[config.mk]
export PLATFORM = ihp-sg13g2
export DESIGN_NAME = cache_ctrl_fsm
export DESIGN_NICKNAME = d
export VERILOG_FILES = /design/src/rtl/cache_ctrl_fsm_pkg.sv /design/src/rtl/cache_ctrl_fsm_tag_shadow.sv /design/src/rtl/cache_ctrl_fsm.sv
export SDC_FILE = /design/constraint.sdc
export NUM_CORES = 1
export LEC_CHECK = 0
export ABC_AREA = 0
export BUFFER_PORTS_ARGS = -buffer_cell sg13g2_buf_1
export CORE_UTILIZATION = 60
export DETAILED_ROUTE_END_ITERATION = 6
export PLACE_DENSITY = 0.89
export SLEW_MARGIN = 5
export SYNTH_ARGS = -nofsm -noshare
export SYNTH_HDL_FRONTEND = slang
export SYNTH_SLANG_ARGS = --single-unit
[constraint.sdc]
create_clock -name clk -period 3 [get_ports clk]
set_input_delay 0.45 -clock clk [delete_from_list [all_inputs] [get_ports clk]]
set_output_delay 0.45 -clock clk [all_outputs]
set_load 0.01 [all_outputs]
[src/rtl/cache_ctrl_fsm_pkg.sv]
// Shared definitions for the direct-mapped write-back cache controller.
// The state encoding is also used by the cache_line array wrapper.
package cache_ctrl_fsm_pkg;

  typedef enum logic [2:0] {
    StIdle,
    StLookup,
    StRdResp,
    StDone,
    StWbRead,
    StWbMem,
    StFillMem,
    StFillWr
  } cache_state_e;

  localparam int unsigned DefAddrW  = 32;
  localparam int unsigned DefIndexW = 4;
  localparam int unsigned DefTagW   = DefAddrW - DefIndexW;
  localparam int unsigned DefWordW  = 8;
  localparam int unsigned DefStatW  = 16;

endpackage

[src/rtl/cache_ctrl_fsm_tag_shadow.sv]
// Shadow tag store: one tag per cache line, one write port, one async read port.
// Lets the controller rebuild the victim address without reading tags from the array.
module cache_ctrl_fsm_tag_shadow #(
  parameter int unsigned INDEX_SIZE = 4,
  parameter int unsigned TAG_SIZE   = 28
) (
  input  logic                  clk,
  input  logic                  rst_b,
  input  logic                  we,
  input  logic [INDEX_SIZE-1:0] waddr,
  input  logic [TAG_SIZE-1:0]   wdata,
  input  logic [INDEX_SIZE-1:0] raddr,
  output logic [TAG_SIZE-1:0]   rdata
);

  localparam int unsigned NumLines = 2 ** INDEX_SIZE;

  logic [TAG_SIZE-1:0] tag_q [NumLines];
  logic [TAG_SIZE-1:0] tag_d [NumLines];

  always_comb begin
    tag_d = tag_q;
    if (we) begin
      tag_d[waddr] = wdata;
    end
  end

  always_ff @(posedge clk or negedge rst_b) begin
    if (!rst_b) begin
      for (int i = 0; i < NumLines; i++) begin
        tag_q[i] <= '0;
      end
    end else begin
      tag_q <= tag_d;
    end
  end

  assign rdata = tag_q[raddr];

endmodule

[src/rtl/cache_ctrl_fsm.sv]
// Direct-mapped, write-back, write-allocate cache controller sitting in front of
// the cache_line array: lookup, victim writeback, fill and replay, plus statistics.
module cache_ctrl_fsm
  import cache_ctrl_fsm_pkg::*;
#(
  parameter int unsigned ADDRESS_WORD_SIZE = DefAddrW,
  parameter int unsigned INDEX_SIZE        = DefIndexW,
  parameter int unsigned TAG_SIZE          = DefTagW,
  parameter int unsigned WORD_SIZE         = DefWordW,
  parameter int unsigned STAT_W            = DefStatW
) (
  input  logic                         clk,
  input  logic                         rst_b,
  input  logic                         cpu_req,
  input  logic                         cpu_we,
  input  logic [ADDRESS_WORD_SIZE-1:0] cpu_addr,
  input  logic [WORD_SIZE-1:0]         cpu_wdata,
  output logic                         cpu_ready,
  output logic [WORD_SIZE-1:0]         cpu_rdata,
  output logic                         cpu_busy,
  output logic [INDEX_SIZE-1:0]        line_sel,
  output logic [ADDRESS_WORD_SIZE-1:0] arr_addr,
  output logic                         try_read,
  output logic                         try_write,
  output logic                         cache_write,
  output logic [WORD_SIZE-1:0]         arr_wdata,
  input  logic                         line_hit,
  input  logic                         line_valid,
  input  logic                         line_dirty,
  input  logic [WORD_SIZE-1:0]         line_data,
  output logic                         mem_req,
  output logic                         mem_we,
  output logic [ADDRESS_WORD_SIZE-1:0] mem_addr,
  output logic [WORD_SIZE-1:0]         mem_wdata,
  input  logic [WORD_SIZE-1:0]         mem_rdata,
  input  logic                         mem_ack,
  output logic [STAT_W-1:0]            stat_hits,
  output logic [STAT_W-1:0]            stat_misses,
  output logic [STAT_W-1:0]            stat_wbs
);

  if (TAG_SIZE != ADDRESS_WORD_SIZE - INDEX_SIZE) begin : g_bad_tag_size
    $error("TAG_SIZE must equal ADDRESS_WORD_SIZE - INDEX_SIZE");
  end

  localparam logic [STAT_W-1:0] StatOne = STAT_W'(1);

  function automatic logic [STAT_W-1:0] sat_inc(input logic [STAT_W-1:0] v);
    return (&v) ? v : v + StatOne;
  endfunction

  cache_state_e                 state_q, state_d;
  logic                         we_q, we_d;
  logic [ADDRESS_WORD_SIZE-1:0] addr_q, addr_d;
  logic [WORD_SIZE-1:0]         wdata_q, wdata_d;
  logic                         replay_q, replay_d;
  logic [WORD_SIZE-1:0]         fill_q, fill_d;
  logic [WORD_SIZE-1:0]         wb_data_q, wb_data_d;
  logic                         wb_first_q, wb_first_d;
  logic [WORD_SIZE-1:0]         rdata_q, rdata_d;
  logic [STAT_W-1:0]            hits_q, hits_d;
  logic [STAT_W-1:0]            misses_q, misses_d;
  logic [STAT_W-1:0]            wbs_q, wbs_d;

  logic [INDEX_SIZE-1:0]        idx;
  logic [TAG_SIZE-1:0]          req_tag;
  logic [TAG_SIZE-1:0]          victim_tag;
  logic [ADDRESS_WORD_SIZE-1:0] victim_addr;
  logic                         shadow_we;

  assign idx         = addr_q[INDEX_SIZE-1:0];
  assign req_tag     = addr_q[ADDRESS_WORD_SIZE-1:INDEX_SIZE];
  assign victim_addr = {victim_tag, idx};
  assign line_sel    = idx;
  assign cpu_busy    = (state_q != StIdle);

  cache_ctrl_fsm_tag_shadow #(
    .INDEX_SIZE(INDEX_SIZE),
    .TAG_SIZE  (TAG_SIZE)
  ) u_tag_shadow (
    .clk  (clk),
    .rst_b(rst_b),
    .we   (shadow_we),
    .waddr(idx),
    .wdata(req_tag),
    .raddr(idx),
    .rdata(victim_tag)
  );

  always_comb begin
    state_d     = state_q;
    we_d        = we_q;
    addr_d      = addr_q;
    wdata_d     = wdata_q;
    replay_d    = replay_q;
    fill_d      = fill_q;
    wb_data_d   = wb_data_q;
    wb_first_d  = wb_first_q;
    rdata_d     = rdata_q;
    hits_d      = hits_q;
    misses_d    = misses_q;
    wbs_d       = wbs_q;
    cpu_ready   = 1'b0;
    cpu_rdata   = rdata_q;
    arr_addr    = addr_q;
    arr_wdata   = '0;
    try_read    = 1'b0;
    try_write   = 1'b0;
    cache_write = 1'b0;
    mem_req     = 1'b0;
    mem_we      = 1'b0;
    mem_addr    = '0;
    mem_wdata   = '0;
    shadow_we   = 1'b0;

    unique case (state_q)
      StIdle: begin
        replay_d = 1'b0;
        if (cpu_req) begin
          we_d    = cpu_we;
          addr_d  = cpu_addr;
          wdata_d = cpu_wdata;
          state_d = StLookup;
        end
      end
      StLookup: begin
        arr_wdata = wdata_q;
        if (line_hit) begin
          if (!replay_q) hits_d = sat_inc(hits_q);
          if (we_q) begin
            try_write = 1'b1;
            state_d   = StDone;
          end else begin
            try_read = 1'b1;
            state_d  = StRdResp;
          end
        end else begin
          if (!replay_q) misses_d = sat_inc(misses_q);
          if (line_valid && line_dirty) begin
            state_d = StWbRead;
          end else begin
            state_d = we_q ? StFillWr : StFillMem;
          end
        end
      end
      StRdResp: begin
        cpu_ready = 1'b1;
        cpu_rdata = line_data;
        rdata_d   = line_data;
        state_d   = StIdle;
      end
      StDone: begin
        cpu_ready = 1'b1;
        state_d   = StIdle;
      end
      StWbRead: begin
        arr_addr   = victim_addr;
        try_read   = 1'b1;
        wb_first_d = 1'b1;
        state_d    = StWbMem;
      end
      StWbMem: begin
        mem_req    = 1'b1;
        mem_we     = 1'b1;
        mem_addr   = victim_addr;
        // Victim word arrives one cycle after the WB_READ strobe; hold it from then on.
        mem_wdata  = wb_first_q ? line_data : wb_data_q;
        wb_data_d  = mem_wdata;
        wb_first_d = 1'b0;
        if (mem_ack) begin
          wbs_d   = sat_inc(wbs_q);
          state_d = we_q ? StFillWr : StFillMem;
        end
      end
      StFillMem: begin
        mem_req  = 1'b1;
        mem_addr = addr_q;
        if (mem_ack) begin
          fill_d  = mem_rdata;
          state_d = StFillWr;
        end
      end
      StFillWr: begin
        cache_write = 1'b1;
        arr_wdata   = we_q ? wdata_q : fill_q;
        shadow_we   = 1'b1;
        replay_d    = 1'b1;
        state_d     = StLookup;
      end
      default: state_d = StIdle;
    endcase
  end

  always_ff @(posedge clk or negedge rst_b) begin
    if (!rst_b) begin
      state_q    <= StIdle;
      we_q       <= 1'b0;
      addr_q     <= '0;
      wdata_q    <= '0;
      replay_q   <= 1'b0;
      fill_q     <= '0;
      wb_data_q  <= '0;
      wb_first_q <= 1'b0;
      rdata_q    <= '0;
      hits_q     <= '0;
      misses_q   <= '0;
      wbs_q      <= '0;
    end else begin
      state_q    <= state_d;
      we_q       <= we_d;
      addr_q     <= addr_d;
      wdata_q    <= wdata_d;
      replay_q   <= replay_d;
      fill_q     <= fill_d;
      wb_data_q  <= wb_data_d;
      wb_first_q <= wb_first_d;
      rdata_q    <= rdata_d;
      hits_q     <= hits_d;
      misses_q   <= misses_d;
      wbs_q      <= wbs_d;
    end
  end

  assign stat_hits   = hits_q;
  assign stat_misses = misses_q;
  assign stat_wbs    = wbs_q;

endmodule

# After elaboration in Yosys (flattened, before gate mapping)
# Index checks and enable logic that the tools add are counted.
# totals
ff_bits	566
in_bits	64
wordCells	99
# classes
addsub	3
order_cmp	2
eq_ne	10
n_mux	33
bitwise	6
n_reduce_logical	17
# ops
operator	count
$bwmux W448	1
$bmux W28 S4	1
$demux W28 S4	1
$mux W28	3
$pmux W32 S2	1
$add A16 B1 Y16 const B	3
$reduce_and A16 Y1	3
$mux W32	1
$mux W8	4
$pmux W3 S7	1
$pmux W8 S2	1
$eq A3 B3 Y1 const B	4
$mux W3	4
$mux W1	11
$reduce_and A4 Y1	2
$eq A3 B2 Y1 const B	2
$ne A2 B2 Y1 const B	3
$pmux W1 S2	3
$reduce_and A3 Y1	2
$ge A5 B5 Y1 const B	1
$lt A5 B1 Y1 const B	1
$not A1 Y1	5
$not A4 Y5	1
$reduce_and A2 Y1	2
other kinds (7)	10

# Longest topological paths before layout
# Gate-level depths: netlist (run 1).
# logic_depth
depth_word	6
mapped_depth	10
depth_no_buf	4

# By module
# Synthesis (run 1) repeated with hierarchy kept, for this count alone.
# unflattened
hier_cells	1851
hier_area_um2	49106.8
# by_module_without_submodules
module	n_inst	cells_per_inst	area_per_inst_um2
cache_ctrl_fsm_tag_shadow	1	1268	38087.6
cache_ctrl_fsm	1	583	11019.2

# Worst setup path before layout (run 1)
# No wires, ideal clock.
# synth_timing
kind	register -> output
startpoint	register addr_q[0]
endpoint	output mem_addr[11]
t_arrival_ns	1.137
required_ns	2.550
path_slack_ns	1.413
path_stages_with_launch	7
path_buffers	3
path_cell_list	dfrbpq_1 -> buf_2 -> buf_4 -> buf_2 -> mux4_1 -> a22oi_1 -> nand3_1
# synth_between
elab_chain_len	5
# synth_lines
element	line	text
from (decl)	cache_ctrl_fsm.sv:54	logic [ADDRESS_WORD_SIZE-1:0] addr_q, addr_d;
from (signal assigned)	cache_ctrl_fsm.sv:211	addr_q <= addr_d;
$not A4 Y5 (implied by the code)	cache_ctrl_fsm_tag_shadow.sv:38	assign rdata = tag_q[raddr];
$bmux W28 S4	cache_ctrl_fsm_tag_shadow.sv:38	
$mux W28 (implied by the code) (2 in a row)	cache_ctrl_fsm_tag_shadow.sv:38	
$pmux W32 S2	cache_ctrl_fsm.sv:116	unique case (state_q)
to (decl)	cache_ctrl_fsm.sv:33	output logic [ADDRESS_WORD_SIZE-1:0] mem_addr,
# No other way between the ends. The select of a mux whose other input is x is not followed.

# Worst setup path after layout (run 1)
# layout_timing
startpoint	register state_q[2]
endpoint	output mem_addr[19]
# layout_between
elab_chain_len	2
elab_cells_between_ends	3
cone_classes	2 x eq/ne; 1 x mux
# layout_lines
element	line	text
from (decl)	cache_ctrl_fsm.sv:52	cache_state_e state_q, state_d;
from (signal assigned)	cache_ctrl_fsm.sv:196	state_q <= StIdle;
from (signal assigned)	cache_ctrl_fsm.sv:209	state_q <= state_d;
$eq A3 B3 Y1	cache_ctrl_fsm.sv:116	
$pmux W32 S2 (*)	cache_ctrl_fsm.sv:116	
# Mark *: on every way between the ends. The rest lies on a longest branch, timed or not.

==> flow_results.xml, run 1 <==
<?xml version="1.0" encoding="UTF-8"?>
<metrics>
  <group name="status">
    <metric name="outcome" unit="">finished with violations</metric>
    <metric name="violated_checks" unit="">fanout limit</metric>
  </group>
  <group name="worst_setup_path">
    <metric name="worstPathArrival" unit="ns">2.22</metric>
    <metric name="crit_slowest_cell" unit="">sg13g2_nor2_1</metric>
    <metric name="critical_path_s_largest_stage_delay" unit="ns">0.51</metric>
    <metric name="worst-endpoint-required" unit="ns">2.55</metric>
    <metric name="combined_buffer_and_inverter_count_along_the_critical_path" unit="">2</metric>
    <metric name="path_cells" unit="">nand3b_1 &gt; nor2_1 &gt; buf_1 &gt; nand2_1 &gt; nand3_1 &gt; buf_1</metric>
    <metric name="critical_path.endpoint_type" unit="">output pin</metric>
    <metric name="critical_path_maximum_fanout" unit="">8</metric>
    <metric name="critical_path_class" unit="">flip-flop to output pin</metric>
    <metric name="critical_path_start_type" unit="">flip-flop</metric>
    <metric name="ff2ff_setup_slack" unit="ns">0.62</metric>
    <metric name="crit_top_cell" unit="">sg13g2_buf_1</metric>
    <metric name="worst_path_dominant_cell_family" unit="">simple AND/OR/NAND/NOR gates</metric>
  </group>
  <group name="clocking">
    <metric name="postCtsHoldBufs" unit="">0</metric>
    <metric name="cts_buffers" unit="">88</metric>
    <metric name="clock_sink_count" unit="">566</metric>
    <metric name="depth_of_the_cts_h_tree" unit="">4</metric>
    <metric name="worst_skew_pair.late_latency" unit="ns">0.33</metric>
    <metric name="tritoncts" unit="">done</metric>
    <metric name="clk_path_buf_depth" unit="">3</metric>
    <metric name="clk_pin_slew_worst_paths" unit="ns">0.02</metric>
    <metric name="postCtsResizedCells" unit="">0</metric>
    <metric name="cts_root_buffer" unit="">sg13g2_buf_16</metric>
    <metric name="cts_post_setup_buffers_inserted" unit="">0</metric>
  </group>
  <group name="global_route">
    <metric name="antenna_found_initial" unit="">0</metric>
    <metric name="first_global_vias" unit="">19507</metric>
    <metric name="grt_use_total" unit="%">13.07</metric>
    <metric name="globalRoute.totalOverflow" unit="">0</metric>
    <metric name="grt_max_degree" unit="">17</metric>
    <metric name="grt_pass1_wl" unit="um">162000</metric>
  </group>
  <group name="drt">
    <metric name="vias" unit="">19067</metric>
    <metric name="ant_nets" unit="">0</metric>
    <metric name="drtIter0Drc" unit="">1454</metric>
    <metric name="drt_pass1_iterations" unit="">5</metric>
    <metric name="drc" unit="">0</metric>
    <metric name="avgViaCountPerCell" unit="">7.869</metric>
    <metric name="avgRoutedWirePerCell" unit="um">44.57</metric>
    <metric name="detail_route.wirelength" unit="um">108000</metric>
  </group>
  <group name="timing">
    <metric name="worst-slew-pin-transition" unit="ns">0.8519</metric>
    <metric name="timing.final.max_slew_violations" unit="">0</metric>
    <metric name="final-hold-violation-count" unit="">0</metric>
    <metric name="final_min_period_over_clock_period" unit="%">89.09</metric>
    <metric name="setup_total_neg_slack" unit="ns">0</metric>
    <metric name="rsz0062_at_grt" unit="">no</metric>
    <metric name="timing.max_slew.rel_slack" unit="%">66.03</metric>
    <metric name="setup_violations" unit="">0</metric>
    <metric name="fanout_violations" unit="">1</metric>
    <metric name="fmax" unit="GHz">0.3742</metric>
    <metric name="final.min_clock_period" unit="ns">2.673</metric>
    <metric name="fin_skew" unit="ns">0.01061</metric>
  </group>
  <group name="synth">
    <metric name="ys_warn_count" unit="">1</metric>
    <metric name="post_synth.cell_area_avg" unit="um2">25.31</metric>
    <metric name="postSynthCellCount" unit="">2019</metric>
    <metric name="ys_types" unit="">37</metric>
    <metric name="mappedNetlistArea" unit="um2">51110</metric>
    <metric name="synth_seq_area_share" unit="%">54.26</metric>
    <metric name="synth_fp_nets" unit="">2083</metric>
    <metric name="synth_flop_cell" unit="">sg13g2_dfrbpq_1</metric>
    <metric name="synth.ff_latch_count" unit="">566</metric>
  </group>
  <group name="floorplanning">
    <metric name="rows" unit="">76</metric>
    <metric name="floorplan.initialDensity" unit="%">61.06</metric>
    <metric name="die-area" unit="um2">106800</metric>
    <metric name="top_level_ports" unit="">211</metric>
    <metric name="die_height" unit="um">326.9</metric>
    <metric name="die-width" unit="um">326.9</metric>
    <metric name="coreArea" unit="um2">83700</metric>
    <metric name="n_tap_cell" unit="">0</metric>
  </group>
  <group name="place">
    <metric name="routability_driven_placement_congestion_ratio" unit="">0.4978</metric>
    <metric name="place.detailed.instances" unit="">2325</metric>
    <metric name="dp.final_hpwl" unit="um">76290</metric>
    <metric name="place.port_buffers" unit="">210</metric>
  </group>
  <group name="pwr">
    <metric name="max_vdd_drop" unit="mV">6.770</metric>
    <metric name="cellPowerDensity" unit="nW/um2">545.2</metric>
    <metric name="cellLeakagePower" unit="nW">2200</metric>
  </group>
  <group name="final_layout">
    <metric name="sequential_cell_area" unit="um2">27730</metric>
    <metric name="synthToLayoutAreaGrowth" unit="%">10.60</metric>
    <metric name="utilization" unit="%">67.53</metric>
    <metric name="final_cells" unit="">2423</metric>
    <metric name="fillerInstances" unit="">3179</metric>
    <metric name="net_count_of_the_finished_layout" unit="">2479</metric>
    <metric name="multi_input_comb_area" unit="um2">20220</metric>
    <metric name="drive_above_1_share" unit="%">5.902</metric>
    <metric name="num_antenna_cells" unit="">0</metric>
  </group>
  <group name="run">
    <metric name="drv_cap" unit="">0</metric>
  </group>
  <group name="min_path">
    <metric name="timing.hold.worst.class" unit="">flip-flop to flip-flop</metric>
  </group>
</metrics>
[cell families (layout without fill, tap and decap cells)]
| family | Yosys count | count (layout) | synth area share (%) |
|---|---|---|---|
| muxes | 698 | 698 | 30.17 |
| DFF | 566 | 566 | 54.26 |
| and+or+nand+nor | 299 | 299 | 5.322 |
| buffers and inverters | 261 | 665 | 6.178 |
| AOI/OAI and AO/OA | 163 | 163 | 3.162 |
| xor gates and xnor gates | 32 | 32 | 0.9089 |
[layout by cell type, fill, tap and decap left out, types with 4 or more instances in the layout]
cell type,Yosys,final
sg13g2_nor3_1,13,13
sg13g2_nor2b_1,22,22
sg13g2_mux2_1,560,560
sg13g2_a22oi_1,67,67
sg13g2_nand2_1,96,96
sg13g2_nand4_1,13,13
sg13g2_buf_1,106,514
sg13g2_nand3b_1,4,4
sg13g2_mux4_1,138,138
sg13g2_nand2b_1,4,4
sg13g2_xnor2_1,23,23
sg13g2_and4_1,6,6
sg13g2_a21oi_1,44,44
sg13g2_nor4_2,4,4
sg13g2_inv_1,25,25
sg13g2_o21ai_1,48,48
sg13g2_buf_2,55,23
sg13g2_xor2_1,9,9
sg13g2_nor3_2,4,4
sg13g2_or3_1,6,6
sg13g2_nand3_1,43,43
sg13g2_buf_16,10,97
sg13g2_and2_1,34,34
sg13g2_dfrbpq_1,566,566
sg13g2_nor4_1,10,10
sg13g2_nor2_1,27,27
sg13g2_nand2_2,4,4
[final timing paths]
check                                  from                      end  cells past startpoint
worst min-delay path            stat_wbs[5]              stat_wbs[5]                      1
worst min register to register  stat_wbs[5]              stat_wbs[5]                      1
worst max register to register    addr_q[3]  u_tag_shadow.tag_q[123]                      6
worst max-delay path             state_q[2]             mem_addr[19]                      6
min in group asynchronous             rst_b  u_tag_shadow.tag_q[345]                      2
max in group asynchronous             rst_b  u_tag_shadow.tag_q[353]                      6
[metrics by stage]
stage	instance area, um2	total power (W)	hold WS (ns)	setup WS, ns
after CTS	56520	0.03064	0.2677	0.3508
after global routing	56520	0.03171	0.2540	0.1639
after global placement	52120	0.02315	0.2759	0.8243
after floorplan	51110	0.02130	0.2896	1.413
after detailed placement	52120	0.02349	0.2883	0.7418
final	56520	0.03082	0.2999	0.3274
[layer usage]
metal	share of wire [%]	vias up	routed length, um	GRT usage, %
Metal5	0.0056	-	6	0
Metal3	45	817	48260	20.39
Metal2	50	9485	53810	32.24
Metal4	5.5	2	5908	0.8743
Metal1	-	8763	-	-
[worst reg2reg max path, stage delays in order (launching register included)]
cell and delay, ns:
sg13g2_dfrbpq_1 0.23, sg13g2_buf_1 0.19, sg13g2_nand4_1 0.43, sg13g2_nor3_1 0.66
sg13g2_buf_2 0.29, sg13g2_buf_2 0.23, sg13g2_mux2_1 0.22
[state kept, by name (all words and copies together) (netlist names), 3 cells and up]
name	cells
stat_wbs	16
fill_q	8
stat_misses	16
rdata_q	8
addr_q	32
wb_data_q	8
state_q	3
u_tag_shadow.tag_q	448
stat_hits	16
wdata_q	8
[Yosys cell counts, types with 3 or more instances]
cell type / number / area [um2]
sg13g2_nor4_2: 4 / 87.09
sg13g2_buf_1: 106 / 769.3
sg13g2_nor3_2: 4 / 65.32
sg13g2_nand2_2: 4 / 43.55
sg13g2_buf_8: 40 / 943.5
sg13g2_nand4_1: 13 / 141.5
sg13g2_nor4_1: 10 / 108.9
sg13g2_nor2_1: 27 / 196.0
sg13g2_and4_1: 6 / 87.09
sg13g2_and2_1: 34 / 308.4
sg13g2_xnor2_1: 23 / 333.8
sg13g2_mux4_1: 138 / 5258
sg13g2_nand3b_1: 4 / 50.80
sg13g2_dfrbpq_1: 566 / 27730
sg13g2_nand2_1: 96 / 696.7
sg13g2_xor2_1: 9 / 130.6
sg13g2_nor2b_1: 22 / 199.6
sg13g2_or4_1: 3 / 43.55
sg13g2_a21oi_1: 44 / 399.2
sg13g2_o21ai_1: 48 / 435.5
sg13g2_nand2b_1: 4 / 36.29
sg13g2_nand3_1: 43 / 390.1
sg13g2_buf_16: 10 / 453.6
sg13g2_nor3_1: 13 / 117.9
sg13g2_inv_1: 25 / 136.1
sg13g2_a22oi_1: 67 / 726.9
sg13g2_buf_2: 55 / 499.0
sg13g2_buf_4: 24 / 348.4
sg13g2_or3_1: 6 / 76.20
sg13g2_mux2_1: 560 / 10160
[cell type report]
type / count / share of cell area (%)
Clock buffer: 97 / 7.784
Clock inverter: 1 / 0.01284
Inverter: 26 / 0.2536
Multi-Input combinational cell: 1192 / 35.78
Sequential cell: 566 / 49.05
Timing Repair Buffer: 541 / 7.120
[where the power goes]
part           internal, W  switching [W]
Sequential          0.0140        0.00135
Clock              0.00469        0.00233
Combinational      0.00462        0.00381
(Power assumes the default switching activity.)
==> run 2, diff against run 1 <==
--- a/config.mk
+++ b/config.mk
@@ -9,8 +9,9 @@
 export BUFFER_PORTS_ARGS = -buffer_cell sg13g2_buf_1
 export CORE_UTILIZATION = 60
 export DETAILED_ROUTE_END_ITERATION = 6
-export PLACE_DENSITY = 0.89
+export PLACE_DENSITY = 0.9
 export SLEW_MARGIN = 5
 export SYNTH_ARGS = -nofsm -noshare
 export SYNTH_HDL_FRONTEND = slang
+export SYNTH_HIERARCHICAL = 1
 export SYNTH_SLANG_ARGS = --single-unit
==> run 2 against run 1 <==
- the run still ends with fanout limit unresolved
- global-route usage decreased by 0.42 points
- combinational power decreased by 11%
- critical path depth down 1
- cell count shrank 6.1%
- wire length decreased by 6.0%
- largest power group unchanged
==> flow_results.xml, run 2 <==
<?xml version="1.0" encoding="UTF-8"?>
<metrics>
  <group name="worst_setup_path">
    <metric name="critical_path_class" unit="">flip-flop to output pin</metric>
    <metric name="rr_endpoint" unit="">u_tag_shadow/tag_q[373]</metric>
    <metric name="path_cells" unit="">nand2b_1 &gt; nor2_1 &gt; buf_1 &gt; mux2_1 &gt; buf_1</metric>
    <metric name="worstPathArrival" unit="ns">2.23</metric>
    <metric name="critical_path_maximum_fanout" unit="">8</metric>
    <metric name="ff2ff_setup_slack" unit="ns">0.76</metric>
    <metric name="crit-reg2reg-launch" unit="">state_q[0]</metric>
    <metric name="worst-endpoint-required" unit="ns">2.55</metric>
    <metric name="combined_buffer_and_inverter_count_along_the_critical_path" unit="">2</metric>
    <metric name="r2r.worst_path.cells" unit="">5</metric>
    <metric name="crit_top_cell" unit="">sg13g2_buf_1</metric>
    <metric name="worst_path_dominant_cell_family" unit="">simple AND/OR/NAND/NOR gates</metric>
    <metric name="critical_path.endpoint_type" unit="">output pin</metric>
    <metric name="critical_path_start_type" unit="">flip-flop</metric>
    <metric name="crit_slowest_cell" unit="">sg13g2_nor2_1</metric>
    <metric name="critical_path_s_largest_stage_delay" unit="ns">0.75</metric>
  </group>
  <group name="global_route">
    <metric name="antenna_found_initial" unit="">0</metric>
    <metric name="globalRoute.totalOverflow" unit="">0</metric>
    <metric name="grt_pass1_wl" unit="um">152100</metric>
    <metric name="metal4_usage" unit="%">0.6486</metric>
    <metric name="grt_max_degree" unit="">17</metric>
    <metric name="globalRoutemetal3Util" unit="%">20.08</metric>
    <metric name="first_global_vias" unit="">18670</metric>
    <metric name="grt_use_total" unit="%">12.66</metric>
    <metric name="grt-busiest-layer" unit="">Metal2</metric>
    <metric name="globalRoutemetal2Util" unit="%">30.83</metric>
  </group>
  <group name="clocking">
    <metric name="clock_sink_count" unit="">566</metric>
    <metric name="cts_post_setup_buffers_inserted" unit="">0</metric>
    <metric name="depth_of_the_cts_h_tree" unit="">4</metric>
    <metric name="postCtsResizedCells" unit="">0</metric>
    <metric name="postCtsHoldBufs" unit="">0</metric>
    <metric name="tritoncts" unit="">done</metric>
    <metric name="worst_skew_pair.late_latency" unit="ns">0.33</metric>
    <metric name="cts_buffers" unit="">88</metric>
    <metric name="clk_path_buf_depth" unit="">3</metric>
    <metric name="cts_root_buffer" unit="">sg13g2_buf_16</metric>
    <metric name="clk_pin_slew_worst_paths" unit="ns">0.02</metric>
  </group>
  <group name="final_layout">
    <metric name="synthToLayoutAreaGrowth" unit="%">10.83</metric>
    <metric name="reg.largest.list" unit="">u_tag_shadow/tag_q (448), addr_q (32)</metric>
    <metric name="mostFrequentLayoutCells" unit="">sg13g2_dfrbpq_1 (566), sg13g2_mux2_1 (531), sg13g2_buf_1 (491), sg13g2_mux4_1 (112), sg13g2_buf_16 (97)</metric>
    <metric name="number_of_flip_flops_under_the_largest_register_name" unit="">448</metric>
    <metric name="most_common_cell_after_layout_fill_and_taps_aside" unit="">sg13g2_dfrbpq_1</metric>
    <metric name="net_count_of_the_finished_layout" unit="">2331</metric>
    <metric name="num_antenna_cells" unit="">0</metric>
    <metric name="max_flop_register" unit="">u_tag_shadow/tag_q</metric>
    <metric name="drive_above_1_share" unit="%">7.473</metric>
  </group>
  <group name="drt">
    <metric name="ant_nets" unit="">0</metric>
    <metric name="drc" unit="">0</metric>
    <metric name="drtIter0Drc" unit="">1093</metric>
    <metric name="avgRoutedWirePerCell" unit="um">44.60</metric>
    <metric name="detail_route.wirelength" unit="um">101500</metric>
    <metric name="wl_metal2" unit="um">51720</metric>
    <metric name="metal4_wirelength" unit="um">4048</metric>
    <metric name="wl_metal3" unit="um">45420</metric>
    <metric name="vias" unit="">17724</metric>
    <metric name="drt_pass1_iterations" unit="">5</metric>
    <metric name="avgViaCountPerCell" unit="">7.791</metric>
  </group>
  <group name="timing">
    <metric name="timing.final.max_slew_violations" unit="">0</metric>
    <metric name="hold_slack" unit="ns">0.2950</metric>
    <metric name="final-hold-violation-count" unit="">0</metric>
    <metric name="final.min_clock_period" unit="ns">2.682</metric>
    <metric name="setup_total_neg_slack" unit="ns">0</metric>
    <metric name="rsz0062_at_grt" unit="">no</metric>
    <metric name="fin_skew" unit="ns">0.009320</metric>
    <metric name="setup_violations" unit="">0</metric>
    <metric name="final_min_period_over_clock_period" unit="%">89.39</metric>
    <metric name="worst-slew-pin-transition" unit="ns">0.9447</metric>
    <metric name="fanout_violations" unit="">1</metric>
    <metric name="fmax" unit="GHz">0.3729</metric>
    <metric name="timing.max_slew.rel_slack" unit="%">62.32</metric>
  </group>
  <group name="run">
    <metric name="drv_cap" unit="">0</metric>
  </group>
  <group name="status">
    <metric name="outcome" unit="">finished with violations</metric>
    <metric name="violated_checks" unit="">fanout limit</metric>
  </group>
  <group name="floorplanning">
    <metric name="die-width" unit="um">321.1</metric>
    <metric name="rows" unit="">75</metric>
    <metric name="n_tap_cell" unit="">0</metric>
    <metric name="top_level_ports" unit="">211</metric>
    <metric name="die_height" unit="um">321.1</metric>
    <metric name="die-area" unit="um2">103100</metric>
    <metric name="coreArea" unit="um2">80970</metric>
    <metric name="floorplan.initialDensity" unit="%">60.65</metric>
  </group>
  <group name="synth">
    <metric name="ys_warn_count" unit="">4</metric>
    <metric name="yosys-top-cells-count" unit="">sg13g2_dfrbpq_1 (566), sg13g2_mux2_1 (531), sg13g2_mux4_1 (112)</metric>
    <metric name="ys_types" unit="">36</metric>
    <metric name="synth-simple-area-share" unit="%">4.227</metric>
    <metric name="synth.area.top_cells" unit="">sg13g2_dfrbpq_1 (56%), sg13g2_mux2_1 (20%), sg13g2_mux4_1 (8.7%)</metric>
    <metric name="synth_mux_area_share" unit="%">29.20</metric>
    <metric name="synth_xor_area_share" unit="%">0.7094</metric>
    <metric name="yosysMostFrequentCell" unit="">sg13g2_dfrbpq_1</metric>
    <metric name="synth.ff_latch_count" unit="">566</metric>
    <metric name="post_synth.cell_area_avg" unit="um2">26.53</metric>
    <metric name="synth_seq_area_share" unit="%">56.46</metric>
    <metric name="yosysTopAreaCellShare" unit="%">56.46</metric>
    <metric name="synth_fp_nets" unit="">1915</metric>
    <metric name="complex_gate_fraction_of_the_synthesized_area" unit="%">2.938</metric>
    <metric name="synth_comb_area_leader" unit="">multiplexers</metric>
    <metric name="postSynthCellCount" unit="">1851</metric>
    <metric name="synth_flop_cell" unit="">sg13g2_dfrbpq_1</metric>
    <metric name="mappedNetlistArea" unit="um2">49110</metric>
    <metric name="synth_top_area_cell" unit="">sg13g2_dfrbpq_1</metric>
  </group>
  <group name="min_path">
    <metric name="hold_end" unit="">stat_wbs[3]</metric>
    <metric name="min_from" unit="">stat_wbs[3]</metric>
    <metric name="hold_path_depth" unit="">1</metric>
    <metric name="timing.hold.worst.class" unit="">flip-flop to flip-flop</metric>
  </group>
  <group name="place">
    <metric name="place.port_buffers" unit="">210</metric>
    <metric name="dp.final_hpwl" unit="um">70580</metric>
    <metric name="routability_driven_placement_congestion_ratio" unit="">0.5021</metric>
  </group>
  <group name="pwr">
    <metric name="cellLeakagePower" unit="nW">2140</metric>
    <metric name="cellPowerDensity" unit="nW/um2">543.3</metric>
    <metric name="max_vdd_drop" unit="mV">6.652</metric>
  </group>
</metrics>
==> run 2: report_power, final <==
part	internal, W	switching [W]
combinational	0.00406	0.00345
clock	0.00469	0.00233
sequential	0.0138	0.00123
==> run 2: per-stage QoR <==
step	setup WS [ns]	util (%)	cells	cell area, um2	power (W)
after floorplan	1.474	-	1851	49110	0.02028
after global placement	0.8026	61.78	2177	50020	0.02194
after detailed placement	0.7453	61.78	2177	50020	0.02229
after CTS	0.2901	67.22	2275	54430	0.02944
after global routing	0.1571	67.22	2275	54430	0.03041
final	0.3184	67.22	2275	54430	0.02957
==> run 2: kinds of logic (layout without fill, tap and decap cells) <==
kind of cell / Yosys count / in the layout
multiplexers: 665 / 665
buffers and inverters: 238 / 662
AO/OA/AOI/OAI: 139 / 139
AND/OR/NAND/NOR: 219 / 219
flip-flops: 566 / 566
XOR/XNOR: 24 / 24
==> run 2: cell type report <==
cell class                      count  area, um2
Clock buffer                       97       4400
Clock inverter                      1      7.258
Fill cell                        3068      26540
Inverter                           47      255.8
Multi-Input combinational cell   1047      18210
Sequential cell                   566      27730
Timing Repair Buffer              517       3825
==> run 2: how the worst max path moves through the flow <==
stage               start      endpoint  slack [ns]  cells after the start
2_1_floorplan   addr_q[2]  arr_addr[18]        1.47                      7
3_3_place_gp   state_q[1]  arr_addr[11]        0.80                      5
3_5_place_dp   state_q[1]  arr_addr[30]        0.75                      5
4_1_cts        state_q[1]  arr_addr[26]        0.29                      5
5_1_grt         addr_q[1]  mem_addr[31]        0.16                      9
6_report       state_q[1]  arr_addr[26]        0.32                      5
==> run 2: layer usage <==
layer	share of wire, %	up-vias
Metal1	-	8171
Metal2	51	8950
Metal3	45	584
Metal4	4.0	19
Metal5	0.28	-
==> run 3, diff against run 2 <==
--- a/config.mk
+++ b/config.mk
@@ -5,11 +5,11 @@
 export SDC_FILE = /design/constraint.sdc
 export NUM_CORES = 1
 export LEC_CHECK = 0
-export ABC_AREA = 0
-export BUFFER_PORTS_ARGS = -buffer_cell sg13g2_buf_1
+export ABC_AREA = 1
+export BUFFER_PORTS_ARGS = -buffer_cell sg13g2_buf_2
 export CORE_UTILIZATION = 60
 export DETAILED_ROUTE_END_ITERATION = 6
-export PLACE_DENSITY = 0.9
+export PLACE_DENSITY = 0.89
 export SLEW_MARGIN = 5
 export SYNTH_ARGS = -nofsm -noshare
 export SYNTH_HDL_FRONTEND = slang
==> run 3 against run 2 <==
- the run still ends with fanout limit unresolved
- count of clock-buffer cells in the layout stayed put
- clock skew is 0.0096 ns higher
- non-clock buffer count is 151 higher
- worst setup slack better by 0.017 ns
- clock power hardly changed
==> flow_results.xml, run 3 <==
<?xml version="1.0" encoding="UTF-8"?>
<metrics>
  <group name="status">
    <metric name="outcome" unit="">finished with violations</metric>
    <metric name="violated_checks" unit="">fanout limit</metric>
  </group>
  <group name="worst_setup_path">
    <metric name="crit-reg2reg-launch" unit="">stat_misses[0]</metric>
    <metric name="critical_path_class" unit="">flip-flop to output pin</metric>
    <metric name="worst-endpoint-required" unit="ns">2.55</metric>
    <metric name="critical_path_maximum_fanout" unit="">8</metric>
    <metric name="rr_endpoint" unit="">stat_misses[9]</metric>
    <metric name="critical_path_start_type" unit="">flip-flop</metric>
    <metric name="r2r.worst_path.cells" unit="">11</metric>
    <metric name="ff2ff_setup_slack" unit="ns">0.56</metric>
    <metric name="worstPathArrival" unit="ns">2.21</metric>
    <metric name="critical_path.endpoint_type" unit="">output pin</metric>
  </group>
  <group name="global_route">
    <metric name="globalRoute.totalOverflow" unit="">0</metric>
    <metric name="antenna_found_initial" unit="">0</metric>
    <metric name="grt_pass1_wl" unit="um">183400</metric>
    <metric name="grt_use_total" unit="%">13.79</metric>
    <metric name="first_global_vias" unit="">25250</metric>
    <metric name="grt_max_degree" unit="">17</metric>
  </group>
  <group name="place">
    <metric name="detailed_place.area" unit="um2">54640</metric>
    <metric name="place.port_buffers" unit="">210</metric>
    <metric name="dp.final_hpwl" unit="um">84300</metric>
    <metric name="dpl_worst_slack" unit="ns">0.7402</metric>
    <metric name="routability_driven_placement_congestion_ratio" unit="">0.5619</metric>
  </group>
  <group name="final_layout">
    <metric name="net_count_of_the_finished_layout" unit="">3988</metric>
    <metric name="number_of_flip_flops_under_the_largest_register_name" unit="">448</metric>
    <metric name="fillerInstances" unit="">3739</metric>
    <metric name="sequential_cell_area" unit="um2">27730</metric>
    <metric name="reg.largest.list" unit="">u_tag_shadow/tag_q (448), addr_q (32)</metric>
    <metric name="drive_above_1_share" unit="%">10.22</metric>
    <metric name="max_flop_register" unit="">u_tag_shadow/tag_q</metric>
    <metric name="num_antenna_cells" unit="">0</metric>
    <metric name="synthToLayoutAreaGrowth" unit="%">11.25</metric>
    <metric name="most_common_cell_after_layout_fill_and_taps_aside" unit="">sg13g2_nand2_1</metric>
    <metric name="finalInstanceArea" unit="um2">59050</metric>
    <metric name="mostFrequentLayoutCells" unit="">sg13g2_nand2_1 (909), sg13g2_dfrbpq_1 (566), sg13g2_o21ai_1 (505), sg13g2_buf_1 (445), sg13g2_nand3_1 (339)</metric>
    <metric name="multi_input_comb_area" unit="um2">20270</metric>
  </group>
  <group name="drt">
    <metric name="ant_nets" unit="">0</metric>
    <metric name="drtIter0Drc" unit="">2586</metric>
    <metric name="drt_pass1_iterations" unit="">5</metric>
    <metric name="avgViaCountPerCell" unit="">6.791</metric>
    <metric name="avgRoutedWirePerCell" unit="um">30.51</metric>
    <metric name="vias" unit="">26703</metric>
    <metric name="detail_route.wirelength" unit="um">120000</metric>
    <metric name="drc" unit="">0</metric>
  </group>
  <group name="synth">
    <metric name="synth_xor_area_share" unit="%">0.5743</metric>
    <metric name="postSynthCellCount" unit="">3440</metric>
    <metric name="synth-simple-area-share" unit="%">25.27</metric>
    <metric name="synth.area.top_cells" unit="">sg13g2_dfrbpq_1 (52%), sg13g2_nand2_1 (12%), sg13g2_o21ai_1 (8.6%)</metric>
    <metric name="synth_seq_area_share" unit="%">52.24</metric>
    <metric name="synth_mux_area_share" unit="%">1.641</metric>
    <metric name="yosysTopAreaCellShare" unit="%">52.24</metric>
    <metric name="mappedNetlistArea" unit="um2">53080</metric>
    <metric name="post_synth.cell_area_avg" unit="um2">15.43</metric>
    <metric name="synth.ff_latch_count" unit="">566</metric>
    <metric name="ys_warn_count" unit="">4</metric>
    <metric name="synth_top_area_cell" unit="">sg13g2_dfrbpq_1</metric>
    <metric name="ys_types" unit="">28</metric>
    <metric name="yosysMostFrequentCell" unit="">sg13g2_nand2_1</metric>
    <metric name="synth_comb_area_leader" unit="">simple AND/OR/NAND/NOR gates</metric>
    <metric name="synth_flop_cell" unit="">sg13g2_dfrbpq_1</metric>
    <metric name="complex_gate_fraction_of_the_synthesized_area" unit="%">10.70</metric>
    <metric name="synth_fp_nets" unit="">3504</metric>
    <metric name="yosys-top-cells-count" unit="">sg13g2_nand2_1 (909), sg13g2_dfrbpq_1 (566), sg13g2_o21ai_1 (505)</metric>
  </group>
  <group name="timing">
    <metric name="final_min_period_over_clock_period" unit="%">88.82</metric>
    <metric name="final.min_clock_period" unit="ns">2.665</metric>
    <metric name="fmax" unit="GHz">0.3753</metric>
    <metric name="finalWorstSetupSlack" unit="ns">0.3353</metric>
    <metric name="timing.max_slew.rel_slack" unit="%">69.88</metric>
    <metric name="fanout_violations" unit="">1</metric>
    <metric name="worst-slew-pin-transition" unit="ns">0.7552</metric>
    <metric name="setup_total_neg_slack" unit="ns">0</metric>
    <metric name="final-hold-violation-count" unit="">0</metric>
    <metric name="setup_violations" unit="">0</metric>
    <metric name="timing.final.max_slew_violations" unit="">0</metric>
    <metric name="fin_skew" unit="ns">0.01888</metric>
    <metric name="rsz0062_at_grt" unit="">no</metric>
  </group>
  <group name="floorplanning">
    <metric name="rows" unit="">78</metric>
    <metric name="n_tap_cell" unit="">0</metric>
    <metric name="die-width" unit="um">332.4</metric>
    <metric name="die-area" unit="um2">110500</metric>
    <metric name="die_height" unit="um">332.4</metric>
    <metric name="coreArea" unit="um2">87600</metric>
    <metric name="top_level_ports" unit="">211</metric>
    <metric name="floorplan.initialDensity" unit="%">60.59</metric>
  </group>
  <group name="clocking">
    <metric name="cts_buffers" unit="">88</metric>
    <metric name="depth_of_the_cts_h_tree" unit="">4</metric>
    <metric name="cts_post_setup_buffers_inserted" unit="">0</metric>
    <metric name="worst_skew_pair.late_latency" unit="ns">0.34</metric>
    <metric name="postCtsResizedCells" unit="">0</metric>
    <metric name="clock_sink_count" unit="">566</metric>
    <metric name="clk_pin_slew_worst_paths" unit="ns">0.03</metric>
    <metric name="clk_path_buf_depth" unit="">3</metric>
    <metric name="postCtsHoldBufs" unit="">0</metric>
    <metric name="cts_root_buffer" unit="">sg13g2_buf_16</metric>
    <metric name="tritoncts" unit="">done</metric>
  </group>
  <group name="pwr">
    <metric name="cellLeakagePower" unit="nW">2250</metric>
    <metric name="cellPowerDensity" unit="nW/um2">519.2</metric>
    <metric name="max_vdd_drop" unit="mV">15.93</metric>
  </group>
  <group name="run">
    <metric name="drv_cap" unit="">0</metric>
  </group>
  <group name="min_path">
    <metric name="timing.hold.worst.class" unit="">flip-flop to flip-flop</metric>
    <metric name="min_from" unit="">u_tag_shadow/tag_q[433]</metric>
    <metric name="hold_end" unit="">u_tag_shadow/tag_q[433]</metric>
    <metric name="hold_path_depth" unit="">2</metric>
  </group>
</metrics>
## run 3: cell types whose count changed after synthesis, moves of 33 or more
cell,delta
sg13g2_nand3_1,+325
sg13g2_nand2b_1,+149
sg13g2_o21ai_1,+500
sg13g2_nand2_2,+56
sg13g2_nor2_1,+101
sg13g2_inv_1,+196
sg13g2_nand2_1,+858
sg13g2_a21oi_1,+70
sg13g2_buf_4,+33
sg13g2_buf_2,+41
sg13g2_mux2_1,-483
sg13g2_mux4_1,-112
sg13g2_a22oi_1,-92
## run 3: area by class of cell
cell class | count | share of cell area, %
Inverter | 250 | 2.332
Timing Repair Buffer | 668 | 8.929
Sequential cell | 566 | 46.96
Multi-Input combinational cell | 2350 | 34.32
Clock buffer | 97 | 7.451
Clock inverter | 1 | 0.01229
## run 3: cells by family after synthesis
logic type | after synthesis
AO/OA/AOI/OAI | 622
XOR/XNOR | 21
buffers and inverters | 524
flip-flops | 566
multiplexers | 48
AND/OR/NAND/NOR | 1659
## run 3: layer usage
metal	share of wire, %	routed length, um	vias up	GRT usage, %
Metal1	-	-	12496	-
Metal5	0.15	179	-	0
Metal4	10	12010	33	1.750
Metal3	41	49390	1667	20.01
Metal2	49	58390	12507	35.11
## run 3: stage by stage
stage | instances | util, % | hold WS (ns) | total power, W
2_1_floorplan | 3440 | - | 0.2645 | 0.02048
3_3_place_gp | 3834 | 62.38 | 0.2748 | 0.02287
3_5_place_dp | 3834 | 62.38 | 0.2795 | 0.02320
4_1_cts | 3932 | 67.41 | 0.2400 | 0.03044
5_1_grt | 3932 | 67.41 | 0.2220 | 0.03188
6_report | 3932 | 67.41 | 0.2865 | 0.03066
## run 3: power breakdown
part / total [W] / internal [W] / switching (W)
Sequential: 0.0148 / 0.0137 / 0.00106
Combinational: 0.00885 / 0.00315 / 0.00570
Clock: 0.00702 / 0.00469 / 0.00232
Total: 0.0307 / 0.0216 / 0.00908
## run 3: worst max-delay path by stage
| stage | from | to | slack, ns | cells past startpoint |
|---|---|---|---|---|
| detailed placement | stat_wbs[0] | stat_wbs[1] | 0.74 | 11 |
| floorplan | stat_wbs[0] | stat_wbs[4] | 1.37 | 12 |
| CTS | addr_q[2] | arr_addr[26] | 0.34 | 13 |
| global route | addr_q[2] | mem_addr[12] | 0.19 | 13 |
| finish | addr_q[2] | arr_addr[26] | 0.34 | 13 |
| global placement | addr_q[1] | mem_addr[16] | 0.77 | 10 |
## run 3: worst max-delay path, stage by stage, from the launching register on
cell and delay (ns):
sg13g2_dfrbpq_1 0.28, sg13g2_inv_2 0.19, sg13g2_buf_1 0.20, sg13g2_buf_1 0.15, sg13g2_buf_1 0.21, sg13g2_nand2_1 0.13, sg13g2_nand3_1 0.06, sg13g2_nand3_1 0.10
sg13g2_nand2_1 0.06, sg13g2_nand2_1 0.05, sg13g2_nand2_1 0.11, sg13g2_inv_1 0.08, sg13g2_o21ai_1 0.13, sg13g2_buf_2 0.14
